This run uses the IHP SG13G2 PDK with a modified .lib file. The gates' delay, capacitance and power values were changed, so the results differ from those of the original IHP SG13G2. The other PDK files (.lef, .gds, wire RC) are unchanged.

File: src/rtl/l2_min_select.sv
// l2_min_select: nearest-neighbour reduction over a frame of FP16 distances.
//
// Accepts one FP16 distance per candidate, keeps the running minimum by
// magnitude (bits [14:0]) together with its arrival index, and presents the
// frame result through a valid/ready handshake.
//
// Ports
//   clk        clock, rising edge
//   rst        synchronous, active-high reset
//   in_valid   distance beat valid
//   in_ready   block can accept a beat (SCAN state, not in reset)
//   in_dist    FP16 distance of the current candidate
//   in_last    final candidate of the frame
//   out_valid  result valid (DONE state)
//   out_ready  downstream accepts the result
//   out_min    minimum distance magnitude (sign bit always 0), 7E00 if all NaN
//   out_idx    0-based arrival index of the minimum
//   out_count  number of beats in the frame
//   out_nan    at least one NaN beat in the frame
//   out_neg    at least one negative non-zero beat in the frame
//
// state | meaning
// SCAN  | accepting beats, updating running minimum
// DONE  | result presented, waiting for out_ready
module l2_min_select #(
  parameter int N_CAND = 7,
  parameter int IDX_W  = 3
) (
  input  logic             clk,
  input  logic             rst,
  input  logic             in_valid,
  output logic             in_ready,
  input  logic [15:0]      in_dist,
  input  logic             in_last,
  output logic             out_valid,
  input  logic             out_ready,
  output logic [15:0]      out_min,
  output logic [IDX_W-1:0] out_idx,
  output logic [IDX_W:0]   out_count,
  output logic             out_nan,
  output logic             out_neg
);

  typedef enum logic {SCAN, DONE} state_e;

  localparam logic [IDX_W:0] CNT_MAX = (IDX_W+1)'(N_CAND);
  localparam logic [15:0]    QNAN    = 16'h7E00;

  state_e           state_q, state_d;
  logic [IDX_W:0]   cnt_q, cnt_d;
  logic [14:0]      run_min_q, run_min_d;
  logic [IDX_W-1:0] run_idx_q, run_idx_d;
  logic             have_q, have_d;
  logic             nan_q, nan_d;
  logic             neg_q, neg_d;

  logic [15:0]      res_min_q, res_min_d;
  logic [IDX_W-1:0] res_idx_q, res_idx_d;
  logic [IDX_W:0]   res_cnt_q, res_cnt_d;
  logic             res_nan_q, res_nan_d;
  logic             res_neg_q, res_neg_d;

  logic             accept;
  logic             close;
  logic [14:0]      beat_mag;
  logic             beat_nan;
  logic             beat_neg;
  logic             beat_take;
  logic [IDX_W:0]   cnt_inc;
  logic [14:0]      mrg_min;
  logic [IDX_W-1:0] mrg_idx;
  logic             mrg_have;
  logic             mrg_nan;
  logic             mrg_neg;

  assign in_ready  = (state_q == SCAN) && !rst;
  assign out_valid = (state_q == DONE);
  assign out_min   = res_min_q;
  assign out_idx   = res_idx_q;
  assign out_count = res_cnt_q;
  assign out_nan   = res_nan_q;
  assign out_neg   = res_neg_q;

  assign accept   = in_valid && in_ready;
  assign beat_mag = in_dist[14:0];
  assign beat_nan = (&in_dist[14:10]) && (|in_dist[9:0]);
  assign beat_neg = in_dist[15] && (|beat_mag);
  assign cnt_inc  = cnt_q + (IDX_W+1)'(1);
  // in_last on the N_CAND-th beat collapses into the same single close
  assign close    = accept && (in_last || (cnt_inc == CNT_MAX));

  // strictly-less keeps the earliest index on ties; +0 and -0 share magnitude 0
  assign beat_take = !beat_nan && (!have_q || (beat_mag < run_min_q));
  assign mrg_min   = beat_take ? beat_mag : run_min_q;
  assign mrg_idx   = beat_take ? cnt_q[IDX_W-1:0] : run_idx_q;
  assign mrg_have  = have_q || beat_take;
  assign mrg_nan   = nan_q || beat_nan;
  assign mrg_neg   = neg_q || beat_neg;

  always_comb begin
    state_d   = state_q;
    cnt_d     = cnt_q;
    run_min_d = run_min_q;
    run_idx_d = run_idx_q;
    have_d    = have_q;
    nan_d     = nan_q;
    neg_d     = neg_q;
    res_min_d = res_min_q;
    res_idx_d = res_idx_q;
    res_cnt_d = res_cnt_q;
    res_nan_d = res_nan_q;
    res_neg_d = res_neg_q;

    case (state_q)
      SCAN: begin
        if (accept) begin
          if (close) begin
            res_min_d = mrg_have ? {1'b0, mrg_min} : QNAN;
            res_idx_d = mrg_have ? mrg_idx : '0;
            res_cnt_d = cnt_inc;
            res_nan_d = mrg_nan;
            res_neg_d = mrg_neg;
            cnt_d     = '0;
            run_min_d = '0;
            run_idx_d = '0;
            have_d    = 1'b0;
            nan_d     = 1'b0;
            neg_d     = 1'b0;
            state_d   = DONE;
          end else begin
            cnt_d     = cnt_inc;
            run_min_d = mrg_min;
            run_idx_d = mrg_idx;
            have_d    = mrg_have;
            nan_d     = mrg_nan;
            neg_d     = mrg_neg;
          end
        end
      end
      DONE: begin
        if (out_ready) state_d = SCAN;
      end
      default: state_d = SCAN;
    endcase
  end

  always_ff @(posedge clk) begin
    if (rst) begin
      state_q   <= SCAN;
      cnt_q     <= '0;
      run_min_q <= '0;
      run_idx_q <= '0;
      have_q    <= 1'b0;
      nan_q     <= 1'b0;
      neg_q     <= 1'b0;
      res_min_q <= '0;
      res_idx_q <= '0;
      res_cnt_q <= '0;
      res_nan_q <= 1'b0;
      res_neg_q <= 1'b0;
    end else begin
      state_q   <= state_d;
      cnt_q     <= cnt_d;
      run_min_q <= run_min_d;
      run_idx_q <= run_idx_d;
      have_q    <= have_d;
      nan_q     <= nan_d;
      neg_q     <= neg_d;
      res_min_q <= res_min_d;
      res_idx_q <= res_idx_d;
      res_cnt_q <= res_cnt_d;
      res_nan_q <= res_nan_d;
      res_neg_q <= res_neg_d;
    end
  end

endmodule

File: config.mk
export PLATFORM = ihp-sg13g2
export DESIGN_NAME = l2_min_select
export DESIGN_NICKNAME = d
export VERILOG_FILES = /design/src/rtl/l2_min_select.sv
export SDC_FILE = /design/constraint.sdc
export NUM_CORES = 1
export LEC_CHECK = 0
export ABC_CLOCK_PERIOD_IN_PS = 1750
export BUFFER_PORTS_ARGS = -buffer_cell sg13g2_buf_2
export CAP_MARGIN = 20
export CORE_MARGIN = 20
export CORE_UTILIZATION = 50
export DETAILED_ROUTE_END_ITERATION = 12
export LIB_FILES = /design/modified/sg13g2_stdcell_typ_1p20V_25C.lib
export PLACE_DENSITY = 0.74
export SYNTH_ARGS = -nofsm -noshare
export SYNTH_HDL_FRONTEND = slang
export SYNTH_SLANG_ARGS = --single-unit
File: constraint.sdc
create_clock -name clk -period 1.75 [get_ports clk]
set_clock_uncertainty 0.2 [all_clocks]
set_input_delay 0.2625 -clock clk [delete_from_list [all_inputs] [get_ports clk]]
set_output_delay 0.2625 -clock clk [all_outputs]
set_load 0.005 [all_outputs]
File: ihp-sg13g2_excerpts/config.mk
# From ihp-sg13g2/config.mk (excerpt)
# A value set with ?= is a default, which the design's own settings replace.
export DONT_USE_CELLS += \
sg13g2_lgcp_1 \
sg13g2_sighold \
sg13g2_slgcp_1 \
sg13g2_dfrbp_2
export MIN_ROUTING_LAYER    ?= Metal2
export MAX_ROUTING_LAYER    ?= Metal5
File: ihp-sg13g2_excerpts/tech.lef
# From ihp-sg13g2/lef/sg13g2_tech.lef (excerpt)
LAYER Metal2
  TYPE ROUTING ;
  DIRECTION VERTICAL ;
  PITCH 0.48 ;
  WIDTH 0.20 ;
END Metal2
LAYER Metal3
  TYPE ROUTING ;
  DIRECTION HORIZONTAL ;
  PITCH 0.42 ;
  WIDTH 0.20 ;
END Metal3
LAYER Metal4
  TYPE ROUTING ;
  DIRECTION VERTICAL ;
  PITCH 0.48 ;
  WIDTH 0.20 ;
END Metal4
LAYER Metal5
  TYPE ROUTING ;
  DIRECTION HORIZONTAL ;
  PITCH 0.42 ;
  WIDTH 0.20 ;
END Metal5
# From ihp-sg13g2/lef/sg13g2_stdcell.lef (excerpt)
SITE CoreSite
  CLASS CORE ;
  SIZE 0.48 BY 3.78 ;
END CoreSite
File: ihp-sg13g2_excerpts/setRC.tcl
# From ihp-sg13g2/setRC.tcl (excerpt)
# kohm/um and pF/um, for estimates until the routed wires are extracted.
set_layer_rc -layer Metal2 -resistance 2.53519E-03 -capacitance 1.69121E-04
set_layer_rc -layer Metal3 -resistance 1.54329E-03 -capacitance 1.82832E-04
set_layer_rc -layer Metal4 -resistance 6.31424E-04 -capacitance 1.66454E-04
set_layer_rc -layer Metal5 -resistance 6.84051E-04 -capacitance 8.57431E-05
set_wire_rc -signal -resistance 2.07259E-03 -capacitance 1.73072E-04
set_wire_rc -clock -resistance 2.48603E-03 -capacitance 1.44812E-04
File: ihp-sg13g2_excerpts/modified/cells.lib
/* modified .lib (not the original values) */
/* An excerpt, not the whole library; the values are the modified ones that the flow read. Cells:
   for some kinds of gate, the type with the most total area after synthesis of run 1. It also
   covers part of the worst setup path after synthesis of run 1. Delay tables are given for some
   arcs of that path, cut to the rows and columns near its slews and loads. Of an arc's conditions,
   only those that set its delay on the path are kept. The other tables are samples, cut to their
   first index points. Everything else is left out. */
/* /design/modified/sg13g2_stdcell_typ_1p20V_25C.lib (modified) */
library (sg13g2_stdcell_typ_1p20V_25C) {
  delay_model : table_lookup;
  capacitive_load_unit (1,pf);
  leakage_power_unit : "1pW";
  time_unit : "1ns";
  voltage_unit : "1V";
  nom_voltage : 1.2;
  power_lut_template (POWER_7x7ds1) {
    variable_1 : input_transition_time;
    variable_2 : total_output_net_capacitance;
  }
  lu_table_template (TIMING_DELAY_7x7ds1) {
    variable_1 : input_net_transition;
    variable_2 : total_output_net_capacitance;
  }
  power_lut_template (passive_POWER_7x1ds1) {
    variable_1 : input_transition_time;
  }
  cell (sg13g2_a21o_1) {
    area : 12.7008;
    pin (X) {
      direction : "output";
      function : "((A1*A2)+B1)";
      timing () {
        related_pin : "B1";
        timing_sense : positive_unate;
        timing_type : combinational;
        when : "(A1 * !A2)";
        cell_fall (TIMING_DELAY_7x7ds1) {
          index_1 ("0.0186, 0.0966, 0.174");
          index_2 ("0.001, 0.0234");
          values ( \
            "0.0685066, 0.117612", \
            "0.093138, 0.142527", \
            "0.11108, 0.161623" \
          );
        }
      }
    }
    pin (A1) {
      direction : "input";
      capacitance : 0.00252735;
    }
    pin (A2) {
      direction : "input";
      capacitance : 0.00261083;
    }
    pin (B1) {
      direction : "input";
      capacitance : 0.00244742;
    }
  }
  cell (sg13g2_a21oi_1) {
    area : 9.072;
    cell_leakage_power : 203.769;
    pin (Y) {
      direction : "output";
      function : "!((A1*A2)+B1)";
    }
    pin (A1) {
      direction : "input";
      capacitance : 0.00280295;
    }
    pin (A2) {
      direction : "input";
      capacitance : 0.00283603;
    }
    pin (B1) {
      direction : "input";
      capacitance : 0.00267681;
    }
  }
  cell (sg13g2_and2_1) {
    area : 9.072;
    cell_leakage_power : 225.68;
    pin (X) {
      direction : "output";
      function : "(A*B)";
      timing () {
        related_pin : "A";
        timing_sense : positive_unate;
        timing_type : combinational;
        cell_fall (TIMING_DELAY_7x7ds1) {
          index_1 ("0.0186, 0.0966");
          index_2 ("0.001, 0.0234, 0.039");
          values ( \
            "0.0704756, 0.140372, 0.184027", \
            "0.112422, 0.184061, 0.227892" \
          );
        }
      }
    }
    pin (A) {
      direction : "input";
      capacitance : 0.00292394;
    }
    pin (B) {
      direction : "input";
      capacitance : 0.00291654;
    }
  }
  cell (sg13g2_buf_1) {
    area : 7.2576;
    cell_leakage_power : 207.396;
    pin (X) {
      direction : "output";
      function : "A";
    }
    pin (A) {
      direction : "input";
      capacitance : 0.0024671;
    }
  }
  cell (sg13g2_buf_8) {
    area : 23.5872;
    pin (X) {
      direction : "output";
      function : "A";
      timing () {
        related_pin : "A";
        timing_sense : positive_unate;
        timing_type : combinational;
        cell_rise (TIMING_DELAY_7x7ds1) {
          index_1 ("0.0186, 0.0966");
          index_2 ("0.001, 0.1872, 0.312");
          values ( \
            "0.0681619, 0.157027, 0.210545", \
            "0.114288, 0.204588, 0.257924" \
          );
        }
      }
    }
    pin (A) {
      direction : "input";
      capacitance : 0.0093367;
    }
  }
  cell (sg13g2_dfrbpq_1) {
    area : 48.9888;
    cell_leakage_power : 1128.24;
    pin (Q) {
      direction : "output";
      function : "IQ";
      timing () {
        related_pin : "CLK";
        timing_sense : non_unate;
        timing_type : rising_edge;
        cell_rise (TIMING_DELAY_7x7ds1) {
          index_1 ("0.0186, 0.0966, 0.174");
          index_2 ("0.001, 0.0234");
          values ( \
            "0.189138, 0.268083", \
            "0.234598, 0.314239", \
            "0.265658, 0.345152" \
          );
        }
      }
    }
    pin (CLK) {
      direction : "input";
      capacitance : 0.00288047;
      internal_power () {
        rise_power (passive_POWER_7x1ds1) {
          index_1 ("0.0186, 0.0966, 0.174");
          values ( \
            "0.00784323, 0.00756895, 0.0075877" \
          );
        }
      }
    }
    pin (D) {
      direction : "input";
      capacitance : 0.0014764;
    }
    pin (RESET_B) {
      direction : "input";
      capacitance : 0.00529013;
    }
    ff (IQ,IQN) {
      clear : "RESET_B'";
      clocked_on : "CLK";
      next_state : "D";
    }
  }
  cell (sg13g2_inv_1) {
    area : 5.4432;
    cell_leakage_power : 142.387;
    pin (Y) {
      direction : "output";
      function : "!(A)";
      timing () {
        related_pin : "A";
        timing_sense : negative_unate;
        timing_type : combinational;
        cell_rise (TIMING_DELAY_7x7ds1) {
          index_1 ("0.0186, 0.0966, 0.174");
          index_2 ("0.001, 0.0234, 0.039");
          values ( \
            "0.0150122, 0.0619747, 0.09354", \
            "0.0290784, 0.0929867, 0.12581", \
            "0.0361053, 0.117552, 0.154203" \
          );
        }
      }
    }
    pin (A) {
      direction : "input";
      capacitance : 0.00312552;
    }
  }
  cell (sg13g2_mux2_1) {
    area : 18.144;
    cell_leakage_power : 566.58;
    pin (X) {
      direction : "output";
      function : "(!S*A0)+(S*A1)";
      timing () {
        related_pin : "A0";
        timing_sense : positive_unate;
        timing_type : combinational;
        cell_rise (TIMING_DELAY_7x7ds1) {
          index_1 ("0.0186, 0.0966");
          index_2 ("0.001, 0.0234");
          values ( \
            "0.0964255, 0.182619", \
            "0.13977, 0.226369" \
          );
        }
      }
    }
    pin (A0) {
      direction : "input";
      capacitance : 0.00266933;
    }
    pin (A1) {
      direction : "input";
      capacitance : 0.00276923;
    }
    pin (S) {
      direction : "input";
      capacitance : 0.0048483;
    }
  }
  cell (sg13g2_nand3_1) {
    area : 9.072;
    cell_leakage_power : 232.783;
    pin (Y) {
      direction : "output";
      function : "!(A*B*C)";
      timing () {
        related_pin : "C";
        timing_sense : negative_unate;
        timing_type : combinational;
        cell_fall (TIMING_DELAY_7x7ds1) {
          index_1 ("0.0186, 0.0966, 0.174");
          index_2 ("0.001, 0.0234, 0.039");
          values ( \
            "0.0411488, 0.138609, 0.205519", \
            "0.0596829, 0.161109, 0.228378", \
            "0.0719201, 0.180132, 0.248286" \
          );
        }
      }
      internal_power () {
        related_pin : "C";
        rise_power (POWER_7x7ds1) {
          index_1 ("0.0186, 0.0966");
          index_2 ("0.001, 0.0234");
          values ( \
            "0.0018627, 0.00187214", \
            "0.00169454, 0.00178763" \
          );
        }
      }
    }
    pin (A) {
      direction : "input";
      capacitance : 0.00230382;
    }
    pin (B) {
      direction : "input";
      capacitance : 0.00240759;
    }
    pin (C) {
      direction : "input";
      capacitance : 0.00238334;
    }
  }
  cell (sg13g2_nor2_1) {
    area : 7.2576;
    cell_leakage_power : 193.212;
    pin (Y) {
      direction : "output";
      function : "!(A+B)";
    }
    pin (A) {
      direction : "input";
      capacitance : 0.00325353;
    }
    pin (B) {
      direction : "input";
      capacitance : 0.00312339;
    }
  }
  cell (sg13g2_nor4_2) {
    area : 21.7728;
    pin (Y) {
      direction : "output";
      function : "!(A+B+C+D)";
      timing () {
        related_pin : "A";
        timing_sense : negative_unate;
        timing_type : combinational;
        cell_rise (TIMING_DELAY_7x7ds1) {
          index_1 ("0.0186, 0.0966, 0.174");
          index_2 ("0.001, 0.0468");
          values ( \
            "0.156798, 0.544421", \
            "0.192691, 0.581089", \
            "0.216173, 0.608632" \
          );
        }
      }
    }
    pin (A) {
      direction : "input";
      capacitance : 0.006162;
    }
    pin (B) {
      direction : "input";
      capacitance : 0.00611736;
    }
    pin (C) {
      direction : "input";
      capacitance : 0.0060691;
    }
    pin (D) {
      direction : "input";
      capacitance : 0.00592135;
    }
  }
  cell (sg13g2_o21ai_1) {
    area : 9.072;
    cell_leakage_power : 341.928;
    pin (Y) {
      direction : "output";
      function : "!((A1+A2)*B1)";
      timing () {
        related_pin : "B1";
        timing_sense : negative_unate;
        timing_type : combinational;
        when : "(!A1 * A2)";
        cell_rise (TIMING_DELAY_7x7ds1) {
          index_1 ("0.0186, 0.0966");
          index_2 ("0.001, 0.0234, 0.039");
          values ( \
            "0.0338126, 0.133983, 0.201435", \
            "0.0644897, 0.18996, 0.258878" \
          );
        }
      }
      internal_power () {
        related_pin : "B1";
        rise_power (POWER_7x7ds1) {
          index_1 ("0.0186, 0.0966");
          index_2 ("0.001, 0.0234");
          values ( \
            "0.000966638, 0.00125977", \
            "0.000879099, 0.00112505" \
          );
        }
      }
    }
    pin (A1) {
      direction : "input";
      capacitance : 0.00384357;
    }
    pin (A2) {
      direction : "input";
      capacitance : 0.00380828;
    }
    pin (B1) {
      direction : "input";
      capacitance : 0.00365898;
    }
  }
  cell (sg13g2_or4_1) {
    area : 14.5152;
    cell_leakage_power : 239.53;
    pin (X) {
      direction : "output";
      function : "(A+B+C+D)";
      timing () {
        related_pin : "A";
        timing_sense : positive_unate;
        timing_type : combinational;
        cell_rise (TIMING_DELAY_7x7ds1) {
          index_1 ("0.0186, 0.0966");
          index_2 ("0.001, 0.0234, 0.039");
          values ( \
            "0.0803845, 0.163257, 0.215837", \
            "0.13165, 0.21434, 0.266938" \
          );
        }
      }
    }
    pin (A) {
      direction : "input";
      capacitance : 0.0020444;
    }
    pin (B) {
      direction : "input";
      capacitance : 0.00197275;
    }
    pin (C) {
      direction : "input";
      capacitance : 0.00194687;
    }
    pin (D) {
      direction : "input";
      capacitance : 0.00188201;
    }
  }
  cell (sg13g2_tiehi) {
    area : 7.2576;
    cell_leakage_power : 81.8732;
    pin (L_HI) {
      direction : "output";
      function : "1";
    }
  }
  cell (sg13g2_xnor2_1) {
    area : 14.5152;
    cell_leakage_power : 288.255;
    pin (Y) {
      direction : "output";
      function : "!(A^B)";
      timing () {
        related_pin : "A";
        timing_sense : non_unate;
        timing_type : combinational;
        cell_rise (TIMING_DELAY_7x7ds1) {
          index_1 ("0.0186, 0.0966, 0.174");
          index_2 ("0.001, 0.0234");
          values ( \
            "0.0505884, 0.173366", \
            "0.0762022, 0.203282", \
            "0.0921139, 0.229121" \
          );
        }
      }
    }
    pin (A) {
      direction : "input";
      capacitance : 0.00579044;
    }
    pin (B) {
      direction : "input";
      capacitance : 0.00524096;
    }
  }
}
(results with the modified .lib)
# Word-level counts from Yosys, hierarchy flattened
# Cells that the tools add are included.
dict set report op_classes {
  addsub 1
  magnitude_cmp 1
  n_eq_ne 1
  muxes 14
  bitwise 1
  n_reduce_logical 19
}
# cell n
set ops {}
lappend ops {{15-bit 2-to-1 mux} 3}
lappend ops {{15-bit < comparator} 1}
lappend ops {{15-bit OR reduction} 1}
lappend ops {{10-bit OR reduction} 1}
lappend ops {{3-bit 2-to-1 mux} 3}
lappend ops {{1-bit logical AND} 6}
lappend ops {{1-bit 2-to-1 mux} 6}
lappend ops {{1-bit logical OR} 5}
lappend ops {{5-bit AND reduction} 1}
lappend ops {{4-bit by 1-bit adder with 4-bit output (second input constant)} 1}
lappend ops {{4-bit by 3-bit equality test with 1-bit output (second input constant)} 1}
lappend ops {{4-bit 2-to-1 mux} 1}
lappend ops {{1-bit zero test} 3}
lappend ops {{3-bit AND reduction} 1}
lappend ops {{1-bit case mux with 2 select lines} 1}
lappend ops {{2-bit AND reduction} 1}
lappend ops {{1-bit NOT} 1}
dict set report word_totals {
  ff_bits 51
  input_bits 21
  output_inout_bits 27
  wordCells 49
}

# Logic depth before layout (Yosys ltp)
# Gate-level depths: netlist of run 1.
dict set report logic_depth {
  depth_word 7
  depth_mapped 10
  depth_no_buf 8
}

# Worst setup path before layout of run 1
# OpenSTA, ideal clock, no wires.
dict set report synth_path {
  kind {input -> register}
  startpoint {in in_dist[5]}
  endpoint {reg run_idx_q[0]}
  setup_ps 160
  arrival_time_ps 1262
  required_time_ps 1390
  path_slack_ps 128
  cell_stages 10
  path_buffers 2
  cell_sequence {nor4_2 > nand3_1 > and2_1 > a21o_1 > a221oi_1 > a21o_2 > buf_8 > buf_2 > nand3_1 > o21ai_1}
}
dict set report synth_via {
  elab_chain_cells 6
  word_cells_on_any_way 8
  cone_classes {1 x order compare; 2 x mux; 5 x reduce/logical}
}
# element line
set synth_lines {}
lappend synth_lines {{start, declared} 33} ;# input logic [15:0] in_dist,
lappend synth_lines {{parallel branches: the longest is 3 deep, another holds 15-bit < comparator} -}
lappend synth_lines {{1-bit logical AND (*)} 93} ;# assign beat_take = !beat_nan && (!have_q || (beat_mag < run_min_q));
lappend synth_lines {{3-bit 2-to-1 mux (*)} 95} ;# assign mrg_idx = beat_take ? cnt_q[IDX_W-1:0] : run_idx_q;
lappend synth_lines {{3-bit 2-to-1 mux (*)} 117} ;# if (close) begin
lappend synth_lines {{end signal, assigned} 165} ;# run_idx_q <= run_idx_d;
lappend synth_lines {{end, declared} 52} ;# logic [IDX_W-1:0] run_idx_q, run_idx_d;
# Mark *: on every way between the ends.
# A chain may end at the register's enable or synchronous reset.

# Worst setup path in the final report of run 1
dict set report layout_path {
  startpoint {reg run_min_q[0]}
  endpoint {reg res_min_q[9], in the netlist out_min[9]}
}
dict set report layout_via {
  elab_chain_cells 5
  word_cells_on_any_way 6
  cone_classes {1 x order compare; 2 x mux; 3 x reduce/logical}
}
# element line
set layout_lines {}
lappend layout_lines {{start, declared} 51} ;# logic [14:0] run_min_q, run_min_d;
lappend layout_lines {{start signal, assigned} 164} ;# run_min_q <= run_min_d;
lappend layout_lines {{15-bit < comparator (*)} 93}
lappend layout_lines {{1-bit logical OR (*)} 93}
lappend layout_lines {{1-bit logical AND (*)} 93}
lappend layout_lines {{15-bit 2-to-1 mux / 1-bit logical OR (equally long branches)} {94, 96}}
lappend layout_lines {{15-bit 2-to-1 mux (*)} 118} ;# res_min_d = mrg_have ? {1'b0, mrg_min} : QNAN;
lappend layout_lines {{end signal, assigned} 169} ;# res_min_q <= res_min_d;
lappend layout_lines {{end, declared} 57} ;# logic [15:0] res_min_q, res_min_d;
# Mark *: on every way between the ends. The rest lies on a longest branch, timed or not.

# The excerpt's cells in the synthesized netlist of run 1
# lib_cell n total_area_um2
set synth_cell_usage {}
lappend synth_cell_usage {dfrbpq_1 50 2449.4}
lappend synth_cell_usage {nand3_1 60 544.3}
lappend synth_cell_usage {o21ai_1 32 290.3}
lappend synth_cell_usage {a21oi_1 23 208.7}
lappend synth_cell_usage {nor2_1 23 166.9}
lappend synth_cell_usage {mux2_1 6 108.9}
lappend synth_cell_usage {inv_1 19 103.4}
lappend synth_cell_usage {buf_1 13 94.3}
lappend synth_cell_usage {xnor2_1 5 72.6}
lappend synth_cell_usage {buf_8 3 70.8}
lappend synth_cell_usage {nor4_2 3 65.3}
lappend synth_cell_usage {and2_1 3 27.2}
lappend synth_cell_usage {a21o_1 2 25.4}
lappend synth_cell_usage {or4_1 1 14.5}
lappend synth_cell_usage {tiehi 1 7.3}
lappend synth_cell_usage {{other types (16)} 88 796.4}
lappend synth_cell_usage {{all cells} 332 5045.7}

# Slew, load and delay along the worst setup path after synthesis of run 1
# OpenSTA, ideal clock, no wires.
dict set report synth_launch {
  kind {input -> register}
  input_arrival_ns 0.2625
}
# lib_cell arc edge_in_out input_transition_ns load_pF cell_delay_ns
set synth_path_arcs {}
lappend synth_path_arcs {nor4_2 {A to Y} {fall to rise} 0.0000 0.0025 0.1608}
lappend synth_path_arcs {nand3_1 {C to Y} {rise to fall} 0.1176 0.0067 0.0891}
lappend synth_path_arcs {and2_1 {A to X} {fall to fall} 0.0639 0.0172 0.1460}
lappend synth_path_arcs {a21o_1 {B1 to X} {fall to fall} 0.0780 0.0026 0.0907}
lappend synth_path_arcs {a221oi_1 {C1 to Y} {fall to rise} 0.0206 0.0080 0.0864}
lappend synth_path_arcs {a21o_2 {B1 to X} {rise to rise} 0.1279 0.0095 0.0884}
lappend synth_path_arcs {buf_8 {A to X} {rise to rise} 0.0294 0.0446 0.0955}
lappend synth_path_arcs {buf_2 {A to X} {rise to rise} 0.0438 0.0249 0.1280}
lappend synth_path_arcs {nand3_1 {B to Y} {rise to fall} 0.0757 0.0036 0.0637}
lappend synth_path_arcs {o21ai_1 {B1 to Y} {fall to rise} 0.0564 0.0015 0.0510}
dict set report synth_capture {
  arrival_time_ns 1.2620
  required_time_ns 1.3904
  path_slack_ns 0.1284
}

(results with the modified .lib)
==> results by group, run 1 <==
Status
  • Outcome: complete, but fails checks
  • Violated checks: setup timing

Clock network
  • Buffer depth of the longest clock path: 2
  • H-tree depth: 3
  • Worst-Skew Late Latency: 300 ps
  • CTS tree: built
  • Total CTS buffers: 9
  • Worst-path clk slew: about 70 ps
  • Sink Count: 50
  • CTS root buf: buf_4

STA
  • Worst Tran Pin Value: 291 ps
  • Sum Neg Setup Slack: -623 ps
  • Max Freq: around 560 MHz
  • Post-route clock period utilization: 102%
  • Slew HR: around 88%
  • Final hold vios: 0
  • Final setup fails: 26
  • Final Max Tran Viols: 0
  • RSZ-0062 raised after global routing: true
  • Pins over their fanout limit: 0
  • Tmin final: around 1800 ps
  • Fin worst setup slack: -41.4 ps

Detailed routing
  • WL final: 10.5 mm
  • DRC: 0
  • Vias per std cell: 5.41
  • Via count: between 2k and 3k
  • Avg WL per Cell: 20.8 um
  • Initial drt markers: approximately 120
  • DRT Pass-1 Iters: 4
  • DRT antenna net count: 0

Layout
  • # fillers: 471
  • Design area: 6700 um^2
  • Fin nets: 520
  • Layout cell share with drive strength beyond 1: 18.1%
  • Fin util: 71.0%
  • Ant diodes: 0
  • Layout area overhead: 32.8%

Critical path
  • Crit. End Element: flop
  • Buffers & Inverters on Critical Path: 1
  • Critical path class: reg -> reg
  • Critical Path RT: 1710 ps
  • Crit-path max cell delay: between 200 and 300 ps
  • Crit-path cells: nor2b_2 -> a221oi_1 -> nor4_2 -> nor4_2 -> a221oi_1 -> a21o_2 -> buf_8 -> mux2_1 -> a21oi_2
  • Worst Path Max Fanout: 7
  • Slowest CP cell: dfrbpq_1
  • Worst setup SP type: flop
  • Delay-heaviest family, CP: simple AND/OR/NAND/NOR gates
  • WP data arrival: 1750 ps

Power and ir drop
  • Total power: ~0.0018 W
  • NetSw: 0.000441 W
  • Pint: 0.00139 W
  • Maximum vdd drop: 4.30 mV
  • Pwr Density: between 200 and 300 nW/um^2
  • Switching Share: 24.0%
  • Seq pwr share: 62.5%
  • Clk network pwr share: 23.1%
  • Combinational share of power: 14.4%
  • Lkg Pwr: 353 nW

Place
  • Port Buffers: 46
  • GPL Wtd Cong: 0.506
  • Post-DP HPWL: 8.33 mm
  • Placed Area: ~6200 um^2
  • Worst slack, placed: -189 ps

Synth
  • Synth Flop Type: dfrbpq_1
  • Yosys reg bits: 50
  • Post-Syn Area: about 5000 um^2
  • Sequential-to-total area share from yosys stat: 48.5%
  • Post-synth cell types: 31
  • Post-Syn Area per Cell: around 15 um^2
  • Synth Warn #: 1
  • Syn Inst Count: 332

Floorplanning
  • Num tapcells: 0
  • Die extent in y: 140 um
  • Chip Width: 140 um
  • Row count: 25
  • Io pins: 48
  • Initial Utilization: a little over half
  • Die outline area: 19700 um^2
  • Core area: 9430 um^2

Global routing
  • Gr busiest metal: Metal2
  • First-pass GRT wire length: 17.0 mm
  • GR Layer Usage Metal4: less than 1%
  • Pin count of the biggest net entering global routing: 9
  • Initial antenna violation count: 0
  • Via count of the first global-routing pass: between 2k and 3k
  • Metal3 Use GR: 11.9%
  • Total gr overflow: 0
  • Tot GR Track Use: 7.52%
  • Grt Metal2 use: around a fifth

Flow run
  • Max-cap check violation count: 0

Worst hold path
  • Worst Hold Class: in -> reg
-- state kept, by name, indices dropped and copies added, names as in the netlist --
register / cells
cnt_q: 4
run_idx_q: 3
nan_q: 1
run_min_q: 15
have_q: 1
out_min: 15
out_idx: 3
out_nan: 1
out_neg: 1
out_count: 4
neg_q: 1
out_valid: 1
-- layer usage --
metal   share of wire [%]  up-vias  wire length (um)
Metal1                  -     1470                 -
Metal2                 54     1206              5660
Metal3                 44       44              4600
Metal4                2.0        0               210
Metal5                  0        -                 0
-- final timing paths --
kind	from	slack [ps]	cells past startpoint	to
max reg2reg	run_min_q[0]	-40	9	out_min[9]
max	run_min_q[0]	-40	9	out_min[9]
min reg2reg	out_min[1]	130	2	out_min[1]
min	in_dist[3]	70	4	out_min[3]
-- placed cells by master, fill, tap and decap left out, types with 4 or more instances in the layout --
master         instances
nand3_1               60
buf_2                 52
buf_1                 52
tiehi                 50
dfrbpq_1              48
nand2_1               37
o21ai_1               32
inv_1                 25
nor2_1                23
a21oi_1               21
buf_8                 13
nand2b_1              12
nor2b_1               10
buf_4                 10
dlygate4sd3_1          7
mux2_1                 6
xnor2_1                5
nor4_2                 4
nor3_1                 4
a22oi_1                4
a21oi_2                4
-- through the flow --
stage	hold WS (ps)	cells
5_1_grt	57.4	503
2_1_floorplan	100	381
3_3_place_gp	103	475
4_1_cts	57.9	500
3_5_place_dp	107	475
6_report	67.1	503
-- power by group through the flow --
stage	clock network, W	registers (W)	logic, W
3_5_place_dp	0	0.00117	0.000230
5_1_grt	0.000478	0.00115	0.000296
6_report	0.000423	0.00115	0.000265
4_1_cts	0.000432	0.00115	0.000251
3_3_place_gp	0	0.00117	0.000225
2_1_floorplan	0	0.00116	0.000124
-- cell type report --
| type | count | area [um^2] | area share [%] |
|---|---|---|---|
| multi-input combinational | 243 | 2320 | 34.7 |
| clock inverter | 6 | 32.7 | 0.488 |
| sequential | 50 | 2450 | 36.6 |
| tie | 51 | 370 | 5.53 |
| inverter | 19 | 103 | 1.54 |
| clock buffer | 9 | 131 | 1.95 |
| timing repair buffer | 125 | 1280 | 19.2 |
-- synthesized netlist by cell type, types with 2 or more instances --
cell	number	share of area (%)
buf_2	2	0.36
nand4_1	3	0.65
nor2_1	23	3.3
a21oi_2	2	0.58
dfrbpq_1	50	49
nor2_2	2	0.43
o21ai_1	32	5.8
nand3_1	60	11
a22oi_1	4	0.86
buf_1	13	1.9
nand3b_1	2	0.50
a21o_1	2	0.50
xor2_1	2	0.58
a221oi_1	2	0.58
xnor2_1	5	1.4
and2_1	3	0.54
nand2_1	37	5.3
inv_1	19	2.0
nor3_1	4	0.72
nor4_2	3	1.3
nor2b_1	12	2.2
a21oi_1	23	4.1
buf_8	3	1.4
nand2b_1	12	2.2
mux2_1	6	2.2
-- what timing repair did --
action	in CTS	in global routing
hold buffers	7	0
setup buffers	3	3
gates resized for setup	12	6
setup endpoints to repair	23	35
hold endpoints to repair	7	0
pin swaps	16	18
-- cells by family (layout without fill, tap and decap cells) --
family | count (synthesis) | count (layout) | share of synthesized area, %
buffers and inverters | 37 | 159 | 5.68
flip-flops | 50 | 50 | 48.5
XOR/XNOR | 7 | 7 | 2.01
AO/OA/AOI/OAI | 66 | 66 | 12.7
AND/OR/NAND/NOR | 164 | 164 | 28.6
multiplexers | 6 | 6 | 2.16
other | 2 | 51 | 0.288
-- worst min-delay path, stage by stage --
cell and delay, ps:
buf_2 80, buf_1 110, nand3_1 30, nand3_1 50
Power figures use the tool's default switching activity.
==> inputs of run 2 (changes only) <==
--- a/config.mk
+++ b/config.mk
@@ -12,7 +12,7 @@
 export CORE_UTILIZATION = 50
 export DETAILED_ROUTE_END_ITERATION = 12
 export LIB_FILES = /design/modified/sg13g2_stdcell_typ_1p20V_25C.lib
-export PLACE_DENSITY = 0.74
+export PLACE_DENSITY = 0.73
 export SYNTH_ARGS = -nofsm -noshare
 export SYNTH_HDL_FRONTEND = slang
 export SYNTH_SLANG_ARGS = --single-unit
(results with the modified .lib)
==> run 2 against run 1 <==
Net effect: the run still ends with setup timing unresolved; final area shrank 1.7%; combinational power shrank 6%; critical path depth is the same; critical path type unchanged.
==> results by group, run 2 (synthesized netlist as in run 1, its figures left out) <==
Global routing
  • Via count of the first global-routing pass: 2675 (was 2780)
  • Pin count of the biggest net entering global routing: 9 (unchanged)
  • Total gr overflow: 0 (unchanged)
  • First-pass GRT wire length: 16.6 mm (was 17.0 mm)
  • Tot GR Track Use: 7.49% (was 7.52%)
  • Initial antenna violation count: 0 (unchanged)

STA
  • Final setup fails: 6 (was 26)
  • RSZ-0062 raised after global routing: true (unchanged)
  • Tmin final: 1770 ps (was 1790 ps)
  • Fin worst setup slack: -24.5 ps (was -41.4 ps)
  • Pins over their fanout limit: 0 (unchanged)
  • Final Max Tran Viols: 0 (unchanged)
  • Final hold vios: 0 (unchanged)
  • Worst Tran Pin Value: 289 ps (was 291 ps)
  • Sum Neg Setup Slack: -56.1 ps (was -623 ps)
  • Post-route clock period utilization: 101% (was 102%)
  • Slew HR: 88.5% (was 88.4%)
  • Max Freq: 564 MHz (was 558 MHz)

Floorplanning
  • Io pins: 48 (unchanged)
  • Initial Utilization: 53.5% (unchanged)
  • Chip Width: 140 um (unchanged)
  • Core area: 9430 um^2 (unchanged)
  • Row count: 25 (unchanged)
  • Die outline area: 19700 um^2 (unchanged)
  • Die extent in y: 140 um (unchanged)
  • Num tapcells: 0 (unchanged)

Place
  • Post-DP HPWL: 8.20 mm (was 8.33 mm)
  • GPL Wtd Cong: 0.506 (about the same)
  • Worst slack, placed: -156 ps (was -189 ps)
  • Port Buffers: 46 (unchanged)

Worst hold path
  • Hold depth: 4 (unchanged)
  • Worst Hold End: run_min_q[7] (was out_min[3])
  • Worst Hold Class: in -> reg (unchanged)
  • Hold Crit Start: in_dist[7] (was in_dist[3])

Clock network
  • Total CTS buffers: 9 (unchanged)
  • CTS tree: built (unchanged)
  • CTS root buf: buf_4 (unchanged)
  • H-tree depth: 3 (unchanged)
  • Buffer depth of the longest clock path: 2 (unchanged)
  • Worst-Skew Late Latency: 310 ps (was 300 ps)
  • Sink Count: 50 (unchanged)
  • Worst-path clk slew: 70 ps (about the same)

Layout
  • Commonest non-fill, non-tap cell in the layout: nand3_1 (unchanged)
  • Layout cell share with drive strength beyond 1: 17.2% (was 18.1%)
  • # fillers: 484 (was 471)
  • Most frequent cells in the layout: 60 x nand3_1, 53 x buf_2, 50 x tiehi (was 60 x nand3_1, 52 x buf_2, 52 x buf_1)
  • Fin nets: 510 (was 520)
  • Layout area overhead: 30.5% (was 32.8%)
  • Ant diodes: 0 (unchanged)

Critical path
  • Critical path class: reg -> reg (unchanged)
  • FF-to-FF setup slack: -20 ps (was -40 ps)
  • Worst Path Max Fanout: 8 (was 7)
  • Worst setup SP type: flop (unchanged)
  • WP data arrival: 1730 ps (was 1750 ps)
  • Critical Path RT: 1700 ps (was 1710 ps)
  • Depth of the most critical reg-to-reg path: 9 (unchanged)
  • Crit. End Element: flop (unchanged)
  • R2r startpoint: run_min_q[0] (unchanged)
  • Critical R2R Capture: out_min[14] (was out_min[9])

Detailed routing
  • Vias per std cell: 5.39 (was 5.41)
  • DRC: 0 (unchanged)
  • WL Metal2: 5.65 mm (was 5.66 mm)
  • Initial drt markers: 156 (was 118)
  • DRT antenna net count: 0 (unchanged)
  • DRT Pass-1 Iters: 4 (unchanged)
  • Avg WL per Cell: 21.3 um (was 20.8 um)
  • Max layer used: Metal5 (was Metal4)
  • Via count: 2655 (was 2720)
  • Wire length on Metal3: 4.60 mm (about the same)
  • Metal4 WL: 234 um (was 210 um)
  • WL final: 10.5 mm (about the same)

Flow run
  • Max-cap check violation count: 0 (unchanged)

Status
  • Outcome: complete, but fails checks (unchanged)
  • Violated checks: setup timing (unchanged)

Power and ir drop
  • Lkg Pwr: 357 nW (was 353 nW)
  • Pwr Density: 276 nW/um^2 (was 274 nW/um^2)
  • Maximum vdd drop: 4.69 mV (was 4.30 mV)
==> run 2: cell types whose count changed in the layout (fill, tap and decap cells not counted), sizes merged <==
cell,change
dlygate4sd3,+2
buf,-12
==> run 2: routing by layer <==
metal | GRT usage [%] | vias up
Metal4 | 0.0238 | 4
Metal1 | - | 1446
Metal2 | 19.1 | 1142
Metal3 | 11.8 | 63
Metal5 | 0 | -
==> run 2: worst max path at each step <==
stage / start / to / slack [ps] / cells after the start
5_1_grt: run_min_q[8] / out_min[14] / -140 / 9
2_1_floorplan: in_dist[5] / run_idx_q[0] / 130 / 10
3_5_place_dp: in_dist[8] / out_min[6] / -160 / 11
3_3_place_gp: in_dist[8] / run_min_q[5] / -140 / 10
4_1_cts: run_min_q[0] / out_min[14] / -30 / 9
6_report: run_min_q[0] / out_min[14] / -20 / 9
==> run 2: metrics by stage <==
| stage | util (%) | hold WS, ps | cells | power, W | instance area (um^2) |
|---|---|---|---|---|---|
| floorplan | - | 100 | 381 | 0.00129 | 5400 |
| finish | 69.8 | 57.6 | 493 | 0.00182 | 6580 |
| detailed placement | 66.1 | 105 | 468 | 0.00140 | 6240 |
| global route | 69.8 | 54.9 | 493 | 0.00191 | 6580 |
| global placement | 66.1 | 102 | 468 | 0.00139 | 6240 |
| CTS | 69.5 | 45.3 | 492 | 0.00183 | 6550 |
==> run 2: where the power goes <==
group	total (W)	internal, W	switching [W]
Sequential	0.00115	0.00113	0.0000176
Combinational	0.000250	0.000103	0.000147
Clock	0.000422	0.000151	0.000271
==> run 2: layout make-up <==
class                      count  area (um^2)  area share [%]
clock buffer                   9          131            1.98
clock inverter                 6         32.7           0.496
inverter                      19          103            1.57
multi-input combinational    243         2300            35.0
sequential                    50         2450            37.2
tie                           51          370            5.62
timing repair buffer         115         1190            18.1
==> run 2: critical path, stage by stage (launching register included) <==
cell and delay, ps:
dfrbpq_1 240, nor2b_2 160, a221oi_1 90, nor4_2 180, nor4_1 100, a221oi_1 160, a21o_2 120, buf_8 110
mux2_1 200, a21oi_1 70
==> run 2: timing repair <==
action,4_1_cts,5_1_grt
pin swaps,3,2
hold buffers,9,0
setup endpoints to repair,17,37
setup buffers,0,1
resized for setup,1,5
endpoints found under the hold margin,12,0
==> inputs of run 3 (changes only) <==
--- a/config.mk
+++ b/config.mk
@@ -13,6 +13,7 @@
 export DETAILED_ROUTE_END_ITERATION = 12
 export LIB_FILES = /design/modified/sg13g2_stdcell_typ_1p20V_25C.lib
 export PLACE_DENSITY = 0.73
+export REMOVE_ABC_BUFFERS = 1
 export SYNTH_ARGS = -nofsm -noshare
 export SYNTH_HDL_FRONTEND = slang
 export SYNTH_SLANG_ARGS = --single-unit
(results with the modified .lib)
==> run 3 against run 2 <==
Net effect: wire length rose by 0.21%; core utilization rose by 1.6 points; sequential share of layout area fell by 0.81 points; flip-flop and latch count did not move; combinational power rose by 8.4%; largest cell class unchanged; power rose by 1.1%; the flow still finishes with violations (setup timing); die area did not move; clock power barely moved; non-clock buffer count rose by 9; cell count rose by 1.8%.
==> results by group, run 3 (synthesized netlist as in run 1, its figures left out) <==
Status
  • Outcome: complete, but fails checks (unchanged)
  • Violated checks: setup timing (unchanged)

Critical path
  • Worst setup SP type: flop (unchanged)
  • Slowest CP cell: dfrbpq_2 (was dfrbpq_1)
  • WP data arrival: 1760 ps (was 1730 ps)
  • Critical path class: reg -> reg (unchanged)
  • Crit. End Element: flop (unchanged)
  • Crit-path max cell delay: 240 ps (about the same)
  • Crit-path cells: nor2b_2 -> a221oi_1 -> nor4_2 -> nor4_2 -> a221oi_1 -> a21o_2 -> buf_8 -> mux2_1 -> a21oi_1 (was nor2b_2 -> a221oi_1 -> nor4_2 -> nor4_1 -> a221oi_1 -> a21o_2 -> buf_8 -> mux2_1 -> a21oi_1)
  • Critical Path RT: 1700 ps (about the same)
  • Worst Path Max Fanout: 6 (was 8)

STA
  • Tmin final: 1800 ps (was 1770 ps)
  • Slew HR: 88.9% (was 88.5%)
  • RSZ-0062 raised after global routing: true (unchanged)
  • Final setup fails: 25 (was 6)
  • Post-route clock period utilization: 103% (was 101%)
  • Final hold vios: 0 (unchanged)
  • Fin worst setup slack: -52.9 ps (was -24.5 ps)
  • Max Freq: 555 MHz (was 564 MHz)
  • Pins over their fanout limit: 0 (unchanged)
  • Final Max Tran Viols: 0 (unchanged)
  • Worst Tran Pin Value: 278 ps (was 289 ps)

Layout
  • Fin nets: 519 (was 510)
  • Ant diodes: 0 (unchanged)
  • Fin util: 71.4% (was 69.8%)
  • Commonest non-fill, non-tap cell in the layout: nand3_1 (unchanged)
  • Layout cell share with drive strength beyond 1: 17.3% (was 17.2%)
  • Layout area overhead: 33.4% (was 30.5%)
  • # fillers: 478 (was 484)
  • Most frequent cells in the layout: 60 x nand3_1, 51 x buf_1, 50 x tiehi, 50 x buf_2, 48 x dfrbpq_1 (was 60 x nand3_1, 53 x buf_2, 50 x tiehi)

Floorplanning
  • Num tapcells: 0 (unchanged)
  • Initial Utilization: 53.5% (unchanged)
  • Die extent in y: 140 um (unchanged)
  • Row count: 25 (unchanged)
  • Die outline area: 19700 um^2 (unchanged)
  • Io pins: 48 (unchanged)
  • Chip Width: 140 um (unchanged)
  • Core area: 9430 um^2 (unchanged)

Detailed routing
  • Via count: 2672 (was 2655)
  • Initial drt markers: 164 (was 156)
  • Avg WL per Cell: 20.9 um (was 21.3 um)
  • Vias per std cell: 5.32 (was 5.39)
  • DRT antenna net count: 0 (unchanged)
  • WL final: 10.5 mm (about the same)
  • DRT Pass-1 Iters: 4 (unchanged)
  • DRC: 0 (unchanged)

Global routing
  • Via count of the first global-routing pass: 2742 (was 2675)
  • Metal3 Use GR: 11.4% (was 11.8%)
  • Gr busiest metal: Metal2 (unchanged)
  • Pin count of the biggest net entering global routing: 9 (unchanged)
  • GR Layer Usage Metal4: 0.166% (was 0.0238%)
  • Initial antenna violation count: 0 (unchanged)
  • First-pass GRT wire length: 16.4 mm (was 16.6 mm)
  • Grt Metal2 use: 18.4% (was 19.1%)
  • Total gr overflow: 0 (unchanged)
  • Tot GR Track Use: 7.27% (was 7.49%)

Clock network
  • Total CTS buffers: 9 (unchanged)
  • CTS tree: built (unchanged)
  • Sink Count: 50 (unchanged)
  • H-tree depth: 3 (unchanged)
  • Buffer depth of the longest clock path: 2 (unchanged)
  • Worst-path clk slew: 60 ps (was 70 ps)
  • CTS root buf: buf_4 (unchanged)
  • Worst-Skew Late Latency: 300 ps (was 310 ps)

Flow run
  • Max-cap check violation count: 0 (unchanged)

Place
  • Port Buffers: 46 (unchanged)
  • Worst slack, placed: -178 ps (was -156 ps)
  • Post-DP HPWL: 8.14 mm (was 8.20 mm)
  • GPL Wtd Cong: 0.493 (was 0.506)

Power and ir drop
  • Maximum vdd drop: 2.97 mV (was 4.69 mV)
  • Pwr Density: 273 nW/um^2 (was 276 nW/um^2)
  • Lkg Pwr: 350 nW (was 357 nW)

Worst hold path
  • Worst Hold Class: in -> reg (unchanged)
-- run 3: worst paths after layout --
path,from,end,slack (ps),depth (start not counted)
setup / recovery,run_min_q[0],out_min[11],-50,9
hold / removal,in_dist[2],run_min_q[2],20,3
setup reg to reg,run_min_q[0],out_min[11],-50,9
hold reg to reg,out_min[4],out_min[4],130,2
-- run 3: area by class of cell --
cell class | instances | area (um^2) | area share (%)
clock buffers | 9 | 131 | 1.94
clock inverters | 6 | 32.7 | 0.485
inverters | 19 | 103 | 1.54
multi-input cells | 243 | 2310 | 34.3
flip-flops and latches | 50 | 2450 | 36.4
tie cells | 51 | 370 | 5.50
repair buffers | 124 | 1330 | 19.8
-- run 3: repair_timing --
| item | CTS | global route |
|---|---|---|
| gates cloned | 0 | 0 |
| hold buffers | 8 | 0 |
| setup endpoints to repair | 24 | 36 |
| resized for setup | 7 | 13 |
| setup buffers | 1 | 0 |
| endpoints found under the hold margin | 11 | 0 |
| pin swaps | 15 | 34 |
-- run 3: routing by layer --
metal	vias to the layer above	wire length, um
Metal5	-	14
Metal4	2	256
Metal3	51	4530
Metal2	1151	5710
Metal1	1468	-
-- run 3: metrics by stage --
step           instance area, um^2  total power (W)  hold WS [ps]  cells  setup TNS [ps]
6_report                      6730          0.00184          16.9    502            -836
4_1_cts                       6610          0.00183          5.72    502            -975
5_1_grt                       6730          0.00192        -0.112    502           -3340
3_3_place_gp                  6250          0.00139           103    478           -1530
3_5_place_dp                  6250          0.00140           107    478           -3980
2_1_floorplan                 5220          0.00127           100    363               0
-- run 3: critical path: cells and delay by family (launching register included) --
family                 cells  cell delay (ps)
and+or+nand+nor            3              490
muxes                      1              200
buffers and inverters      1              120
DFF                        1              240
AOI/OAI and AO/OA          4              420
-- run 3: power breakdown --
| group | internal (W) | switching (W) |
|---|---|---|
| sequential | 0.00113 | 0.0000182 |
| combinational | 0.000120 | 0.000151 |
| clock | 0.000151 | 0.000270 |
